$ cat src/rtl/vram_arbiter.sv
// vram_arbiter: shares one single-port framebuffer RAM between VGA scanout
// reads and a queued draw-side writer. Scanout owns the port on visible
// cycles. Queued writes retire during blanking.
//
// Optional feature macro: VRAM_CLEAR_EN enables the hardware clear engine
// (IDLE -> DRAIN -> FILL -> IDLE). When it is undefined, clr_start and
// clr_color are ignored and clr_busy is tied low.
//
// Ports:
//   vclk, srst      video clock, synchronous active-high reset
//   disp_addr       scanout address
//   disp_visible    scanout is in the visible area
//   disp_pixel      pixel returned to vga (0 when not visible)
//   wr_valid/ready  write handshake
//   wr_addr/data    write address and pixel
//   mem_addr        RAM address
//   mem_we          RAM write enable
//   mem_wdata       RAM write data
//   mem_rdata       RAM read data, combinational from mem_addr
//   fifo_level      number of queued writes, 0..FIFO_DEPTH
//   wr_oob          sticky flag: an out-of-range write was popped
//   clr_start       one-cycle clear request
//   clr_color       clear pixel, sampled on clr_start
//   clr_busy        clear sequence in progress
module vram_arbiter #(
    parameter int unsigned ADDR_W     = 20,
    parameter int unsigned DATA_W     = 3,
    parameter int unsigned FIFO_DEPTH = 16,
    parameter int unsigned FB_WORDS   = 307200
) (
    input  logic                          vclk,
    input  logic                          srst,
    input  logic [ADDR_W-1:0]             disp_addr,
    input  logic                          disp_visible,
    output logic [DATA_W-1:0]             disp_pixel,
    input  logic                          wr_valid,
    output logic                          wr_ready,
    input  logic [ADDR_W-1:0]             wr_addr,
    input  logic [DATA_W-1:0]             wr_data,
    output logic [ADDR_W-1:0]             mem_addr,
    output logic                          mem_we,
    output logic [DATA_W-1:0]             mem_wdata,
    input  logic [DATA_W-1:0]             mem_rdata,
    output logic [$clog2(FIFO_DEPTH):0]   fifo_level,
    output logic                          wr_oob,
    input  logic                          clr_start,
    input  logic [DATA_W-1:0]             clr_color,
    output logic                          clr_busy
);

    localparam int unsigned PTR_W = $clog2(FIFO_DEPTH);
    localparam int unsigned LVL_W = PTR_W + 1;
    // One extra bit so FB_WORDS itself is representable for the range check.
    localparam logic [ADDR_W:0] FB_LIM = (ADDR_W+1)'(FB_WORDS);

    // Write FIFO storage and pointers
    logic [ADDR_W-1:0] fifo_addr [FIFO_DEPTH];
    logic [DATA_W-1:0] fifo_data [FIFO_DEPTH];
    logic [PTR_W-1:0]  wr_ptr;
    logic [PTR_W-1:0]  rd_ptr;

    logic              full_c;
    logic              empty_c;
    logic              push_c;
    logic              pop_c;
    logic [ADDR_W-1:0] head_addr_c;
    logic [DATA_W-1:0] head_data_c;
    logic              head_oob_c;

    // Clear engine view seen by the grant logic
    logic              clr_idle_c;
    logic              clr_fill_c;
    logic [ADDR_W-1:0] clr_addr_c;
    logic [DATA_W-1:0] clr_wdata_c;

    assign full_c      = (fifo_level == LVL_W'(FIFO_DEPTH));
    assign empty_c     = (fifo_level == LVL_W'(0));
    assign head_addr_c = fifo_addr[rd_ptr];
    assign head_data_c = fifo_data[rd_ptr];
    assign head_oob_c  = ({1'b0, head_addr_c} >= FB_LIM);

    // Accept decision uses only registered state, plus srst to hold it low in reset.
    assign wr_ready = !full_c && clr_idle_c && !srst;
    assign push_c   = wr_valid && wr_ready;

`ifdef VRAM_CLEAR_EN
    localparam logic [1:0] ST_IDLE  = 2'd0;
    localparam logic [1:0] ST_DRAIN = 2'd1;
    localparam logic [1:0] ST_FILL  = 2'd2;
    localparam logic [ADDR_W-1:0] CLR_LAST = ADDR_W'(FB_WORDS - 1);

    logic [1:0]        clr_state;
    logic [1:0]        clr_state_nxt;
    logic [ADDR_W-1:0] clr_cnt;
    logic [ADDR_W-1:0] clr_cnt_nxt;
    logic [DATA_W-1:0] clr_color_q;
    logic [DATA_W-1:0] clr_color_nxt;

    // Clear FSM state register
    always_ff @(posedge vclk) begin
        if (srst) begin
            clr_state   <= ST_IDLE;
            clr_cnt     <= '0;
            clr_color_q <= '0;
            clr_busy    <= 1'b0;
        end else begin
            clr_state   <= clr_state_nxt;
            clr_cnt     <= clr_cnt_nxt;
            clr_color_q <= clr_color_nxt;
            clr_busy    <= (clr_state_nxt != ST_IDLE);
        end
    end

    // Clear FSM next state; the fill counter only advances on blanking cycles.
    always_comb begin
        clr_state_nxt = clr_state;
        clr_cnt_nxt   = clr_cnt;
        clr_color_nxt = clr_color_q;
        case (clr_state)
            ST_IDLE: begin
                if (clr_start) begin
                    clr_state_nxt = ST_DRAIN;
                    clr_color_nxt = clr_color;
                    clr_cnt_nxt   = '0;
                end
            end
            ST_DRAIN: begin
                if (empty_c) begin
                    clr_state_nxt = ST_FILL;
                end
            end
            ST_FILL: begin
                if (!disp_visible) begin
                    if (clr_cnt == CLR_LAST) begin
                        clr_state_nxt = ST_IDLE;
                        clr_cnt_nxt   = '0;
                    end else begin
                        clr_cnt_nxt = clr_cnt + ADDR_W'(1);
                    end
                end
            end
            default: begin
                clr_state_nxt = ST_IDLE;
            end
        endcase
    end

    assign clr_idle_c  = (clr_state == ST_IDLE);
    assign clr_fill_c  = (clr_state == ST_FILL);
    assign clr_addr_c  = clr_cnt;
    assign clr_wdata_c = clr_color_q;
`else
    logic unused_clr_c;

    assign unused_clr_c = ^{clr_start, clr_color};
    assign clr_busy     = 1'b0;
    assign clr_idle_c   = 1'b1;
    assign clr_fill_c   = 1'b0;
    assign clr_addr_c   = '0;
    assign clr_wdata_c  = '0;
`endif

    // Port grant: display > clear fill > FIFO pop > idle
    always_comb begin
        mem_addr   = disp_addr;
        mem_we     = 1'b0;
        mem_wdata  = '0;
        disp_pixel = '0;
        pop_c      = 1'b0;
        if (disp_visible) begin
            disp_pixel = mem_rdata;
        end else if (clr_fill_c) begin
            mem_addr  = clr_addr_c;
            mem_we    = 1'b1;
            mem_wdata = clr_wdata_c;
        end else if (!empty_c) begin
            // Out-of-range entries are popped and dropped without a RAM write.
            pop_c     = 1'b1;
            mem_addr  = head_addr_c;
            mem_wdata = head_data_c;
            mem_we    = !head_oob_c;
        end
    end

    // FIFO pointers, level and sticky out-of-range flag
    always_ff @(posedge vclk) begin
        if (srst) begin
            wr_ptr     <= '0;
            rd_ptr     <= '0;
            fifo_level <= '0;
            wr_oob     <= 1'b0;
        end else begin
            if (push_c) begin
                wr_ptr <= wr_ptr + PTR_W'(1);
            end
            if (pop_c) begin
                rd_ptr <= rd_ptr + PTR_W'(1);
            end
            fifo_level <= fifo_level + LVL_W'(push_c) - LVL_W'(pop_c);
            if (pop_c && head_oob_c) begin
                wr_oob <= 1'b1;
            end
        end
    end

    // FIFO storage, no reset needed
    always_ff @(posedge vclk) begin
        if (push_c) begin
            fifo_addr[wr_ptr] <= wr_addr;
            fifo_data[wr_ptr] <= wr_data;
        end
    end

endmodule
$ cat config.mk
export PLATFORM = ihp-sg13g2
export DESIGN_NAME = vram_arbiter
export DESIGN_NICKNAME = d
export VERILOG_FILES = /design/src/rtl/vram_arbiter.sv
export SDC_FILE = /design/constraint.sdc
export NUM_CORES = 1
export LEC_CHECK = 0
export BUFFER_PORTS_ARGS = -buffer_cell sg13g2_buf_2
export CAP_MARGIN = 20
export CORE_ASPECT_RATIO = 1.25
export CORE_MARGIN = 20
export CORE_UTILIZATION = 54
export CTS_CLUSTER_SIZE = 6
export DETAILED_ROUTE_END_ITERATION = 10
export PLACE_DENSITY = 0.86
export SETUP_SLACK_MARGIN = 0.4
export SYNTH_ARGS = -nofsm -noshare
export SYNTH_HDL_FRONTEND = slang
export SYNTH_SLANG_ARGS = --single-unit
$ cat constraint.sdc
create_clock -name vclk -period 1.43 [get_ports vclk]
set_clock_uncertainty 0.2 [all_clocks]
set_input_delay 0.0715 -clock vclk [delete_from_list [all_inputs] [get_ports vclk]]
set_output_delay 0.0715 -clock vclk [all_outputs]
set_load 0.01 [all_outputs]
-- Yosys cells after proc, flatten, opt, wreduce, memory -nomap -nowiden
Memory sizes are Yosys's and may differ from the RTL's. A register that Yosys moved wholly into a read port is not among the register bits.
Cells that the tools add are included.
- multiplexer cells: 15
- divide/modulo/power cells: 0
- $add $sub $neg: 4
- multipliers: 0
- $lt $le $gt $ge: 1
- shift operators: 0
- reduce and logical (&&, ||, !) cells: 7
- bitwise gates (word level): 0
- equal/unequal tests: 1
- operator list (kind ; number):
    $mux W20 ; 2
    $ge A20 B19 Y1 const B ; 1
    $mux W4 ; 4
    $mux W3 ; 3
    $add A4 B1 Y4 const B ; 2
    $mux W1 ; 6
    $add A5 B1 Y5 ; 1
    $eq A5 B5 Y1 const B ; 1
    $logic_not A5 Y1 ; 1
    $sub A5 B1 Y5 ; 1
    $logic_and A1 B1 Y1 ; 3
    $logic_not A1 Y1 ; 3
- memories: 2
- bits in latches: 0
- memory bits (read-only): 0
- bits in registers: 14
- RAM bits: 368
- bits of input ports: 54
- memories (name ; depth ; width ; rd ports ; clocked after Yosys merged registers in ; wr ports ; line ; RTL):
    fifo_addr ; 16 ; 20 ; 1 ; 1 ; 1 ; 57 ; logic [ADDR_W-1:0] fifo_addr [FIFO_DEPTH];
    fifo_data ; 16 ; 3 ; 1 ; 1 ; 1 ; 58 ; logic [DATA_W-1:0] fifo_data [FIFO_DEPTH];

-- Longest topological paths before layout
- depth after elaboration: 6
- gate-level depth with buffers: 11

-- Worst setup path after synthesis
No wires, ideal clock.
- path kind: register to register
- start point: register fifo_level[2]
- end point: memory fifo_addr[9][0]
- stages on the path, launching flop included: 11
- clock period less this slack: 1.671 ns
- data required time: 1.108 ns
- data arrival time: 1.349 ns
- setup slack: -0.241 ns
- cell sequence: dfrbpq_1 -> buf_8 -> nor4_2 -> a21oi_2 -> and2_1 -> buf_8 -> nand3_1 -> buf_4 -> nor3_2 -> buf_8 -> mux2_1
- cells in the longest elaborated chain, start to end: 6
- ends and longest elaborated chain (what ; line ; RTL):
    start, declared ; 44 ; output logic [$clog2(FIFO_DEPTH):0] fifo_level,
    start signal, assigned ; 199 ; fifo_level <= fifo_level + LVL_W'(push_c) - LVL_W'(pop_c);
    $eq A5 B5 Y1 ; 76 ; assign full_c = (fifo_level == LVL_W'(FIFO_DEPTH));
    $logic_not A1 Y1 ; 83 ; assign wr_ready = !full_c && clr_idle_c && !srst;
    $logic_and A1 B1 Y1 ; 83 ;
    net wr_ready ; 37 ; output logic wr_ready,
    $logic_and A1 B1 Y1 ; 84 ; assign push_c = wr_valid && wr_ready;
    $mux W1 ; 208 ; if (push_c) begin
    $mux W1 (not written as such) ; 209 ; fifo_addr[wr_ptr] <= wr_addr;
    end, declared ; 57 ;
The timed path passes the listed nets, and every way through them passes these cells.

==> summary.md <==
| Metric | Value |
|---|---|
| List of most frequent post-synthesis cells | dfrbpq_1 (386), mux2_1 (384), mux4_1 (107), buf_1 (64), buf_2 (25) |
| First DRT Iteration DRCs | between 1,000 and 1,500 |
| TAP cells | 0 |
| Slew Limit Fails | 0 |
| Synthesis-to-finish area growth | 42.65% |
| Die Y-Extent | 315.3 um |
| Final Net Count | 1,991 |
| PortBufs | 83 |
| Cts hold-fix bufs | 28 |
| Storage cell area | 18,920 um^2 |
| RR Endpoint | fifo_addr[4][6] |
| Slew of the pin with the lowest slew margin | 0.3539 ns |
| Share of cells above drive strength 1 | a little under a quarter |
| Slew HR | a little under nine tenths |
| Clk Latency, worst-skew pair | 0.42 ns |
| Final setup vio count | 408 |
| HP Class | in2reg |
| Pwr dens | 743.5 nW/um^2 |
| # IOs | 89 |
| CP arrival | 1.78 ns |
| R2R setup slack | -0.47 ns |
| Synth Flop Type | dfrbpq_1 |
| Drt pass-1 iters | 5 |
| DP HPWL | 45,040 um |
| Fin crit share | 143.2% |
| First-pass GRT wire length | 118,900 um |
| Multi-input logic area | 12,540 um^2 |
| Clk slew on worst S/H paths | 0.03 ns |
| Non-Filler Instances | 1,957 |
| Die area | 82,060 um^2 |
| Post-DR wirelength/cell | 47.11 um |
| CTS HTree Levels | 4 |
| Reg2Reg Depth | 12 |
| Startpoint types | flip-flop |
| Via/cell ratio | 7.051 |
| Worst Hold Depth | 8 |
| Routability Congestion | 0.5177 |
| Failing checks | fanout limit, setup timing |
| Outcome | complete, but fails checks |
| Fill count | 1,751 |
| Lkg Pwr | roughly 1400 nW |
| Yosys cell types | 31 |
| Clk root buf | buf_8 |
| Dominant cell type by area after synthesis | dfrbpq_1 |
| Final ANT Viol Nets | 0 |
| CTS tree | built |
| Initial antenna violation count | 1 |
| Synth warnings | 1 |
| Post-Syn Area per Cell | roughly 29 um^2 |
| Syn Inst Count | around 1,100 |
| R2R Path Start | fifo_level[3] |
| Maximum vdd drop | 0.01932 V |
| Inst Count DP | 1,718 |
| Sinks on Clock Net | 386 |
| Vias | approximately 14,000 |
| Final WS setup | -0.6184 ns |
| Synth top area cells | dfrbpq_1 (58%), mux2_1 (21%), mux4_1 (12%) |
| Fin. Hold Viols | 0 |
| # DRC | 0 |
| FP Rows | 72 |
| N_diodes | 0 |
| CP Data Required Time | 1.16 ns |
| Register bit total from synthesis | around 390 |
| Mapped cell area | around 33,000 um^2 |
| Global route overflow | 0 |
| Routed WL | 92,200 um |
| Post-synth top area share | between 50 and 60% |
| Final min period | 2.048 ns |
| Peak Freq | 488.2 MHz |
| Die width | 260.3 um |
| Max-cap viol count | 0 |
| Largest net degree at the start of global routing | 17 |
| Top-count cell post-synth | dfrbpq_1 |
| Seq/Total Area, Yosys | between 50 and 60% |
| Vias in the first global route | 13,410 |
| Crit end category | primary output |
| Post-Route Setup TNS | -148.42 ns |
| Num CTS Buffers | 82 |
| Core Area | between 50,000 and 60,000 um^2 |
| Clock Tree Buf Depth | 3 |
| Crit Path Category | reg2out |
| Max-fanout violation count | 1 |
| Starting Density | 54.73% |
| Unrepaired setup endpoints after global routing | true |
| GR Util All Layers | 13.21% |
| End of the critical path | mem_we |
| Critical Path Fanout Max | 7 |
-- worst min-delay path by stage --
| stage | start | endpoint | slack, ns |
|---|---|---|---|
| finish | srst | fifo_level[0] | 0.02 |
| global route | srst | fifo_level[0] | 0.002 |
| CTS | srst | fifo_level[0] | -0.12 |
| detailed placement | wr_addr[9] | fifo_addr[12][9] | 0.08 |
| global placement | wr_addr[9] | fifo_addr[12][9] | 0.08 |
| floorplan | mem_rdata[0] | disp_pixel[0] | 0.02 |
-- kinds of logic after synthesis --
logic type	after synthesis	synth area share, %
compound gates	36	1.129
xor+xnor	11	0.4876
buf+inv	134	4.438
flops	386	57.75
mux	491	33.73
other cells	2	0.04433
simple gates	85	2.427
-- metrics by stage --
stage	hold slack, ns	worst slack, ns	power, W	util (%)	cell area (um^2)
CTS	-0.1230	-0.5327	0.03366	75.91	45420
global placement	0.07771	-0.1806	0.01927	64.03	38310
detailed placement	0.07886	-0.2030	0.01937	64.03	38310
global route	0.001988	-0.7218	0.03532	78.07	46710
floorplan	0.01848	-0.1962	0.01830	-	36220
finish	0.01605	-0.6184	0.03473	78.07	46710
-- area by class of cell --
cell class | instances | share of cell area (%)
Clock inverter | 1 | 0.02331
Timing Repair Buffer | 449 | 17.04
Sequential cell | 386 | 40.51
Clock buffer | 103 | 9.466
Multi-Input combinational cell | 623 | 26.84
Inverter | 8 | 0.1010
Tie cell | 387 | 6.013
-- metal layers --
layer	vias up	global-route usage (%)	wire, um
Metal1	5861	-	-
Metal2	7048	37.36	50040
Metal3	869	16.42	32460
Metal4	20	1.751	9558
Metal5	-	0	143
-- flip-flops by register name, summed over array words and instances (netlist names), named ones only --
| signal | count |
|---|---|
| wr_ptr | 4 |
| fifo_level | 5 |
| fifo_data | 48 |
| fifo_addr | 320 |
| wr_oob | 1 |
| rd_ptr | 4 |
-- cell usage in the layout (no fill, tap or decap), types with 5 or more instances in the layout --
master | synthesis | final
and2_1 | 8 | 7
nand2_1 | 16 | 6
xor2_1 | 6 | 6
buf_8 | 20 | 101
dfrbpq_2 | 0 | 8
inv_1 | 8 | 6
a21oi_2 | 1 | 13
xnor2_1 | 5 | 5
a22oi_1 | 13 | 13
mux2_1 | 384 | 381
buf_1 | 64 | 119
nand2_2 | 1 | 11
nor2_2 | 8 | 13
nand3_1 | 6 | 6
tiehi | 1 | 386
nor3_2 | 1 | 5
buf_4 | 17 | 8
dlygate4sd3_1 | 0 | 28
buf_16 | 0 | 162
nand2b_1 | 5 | 5
dfrbpq_1 | 386 | 378
nor2_1 | 19 | 14
mux4_1 | 107 | 107
buf_2 | 25 | 134
-- worst max-delay path: stages (launching register included) --
cell      delay, ns
dfrbpq_2       0.22
buf_1          0.09
buf_2          0.08
buf_8          0.09
buf_2          0.09
mux4_1         0.14
a22oi_1        0.18
nand2_2        0.11
a21oi_1        0.11
a21oi_2        0.08
nor3_2         0.07
buf_2          0.10
-- report_power, final --
group	internal, W	total (W)	switching, W
sequential	0.0155	0.0159	0.000353
clock	0.00983	0.0142	0.00434
combinational	0.00264	0.00469	0.00204
total	0.0280	0.0347	0.00673
-- timing repair --
| item | 4_1_cts | 5_1_grt |
|---|---|---|
| endpoints found under the setup margin | 416 | 416 |
| pin swaps | 32 | 28 |
| cloned | 0 | 0 |
| resized for setup | 174 | 102 |
| hold endpoints to repair | 372 | 1 |
| setup buffers | 66 | 41 |
No activity file was read; power rests on OpenSTA's default activity.
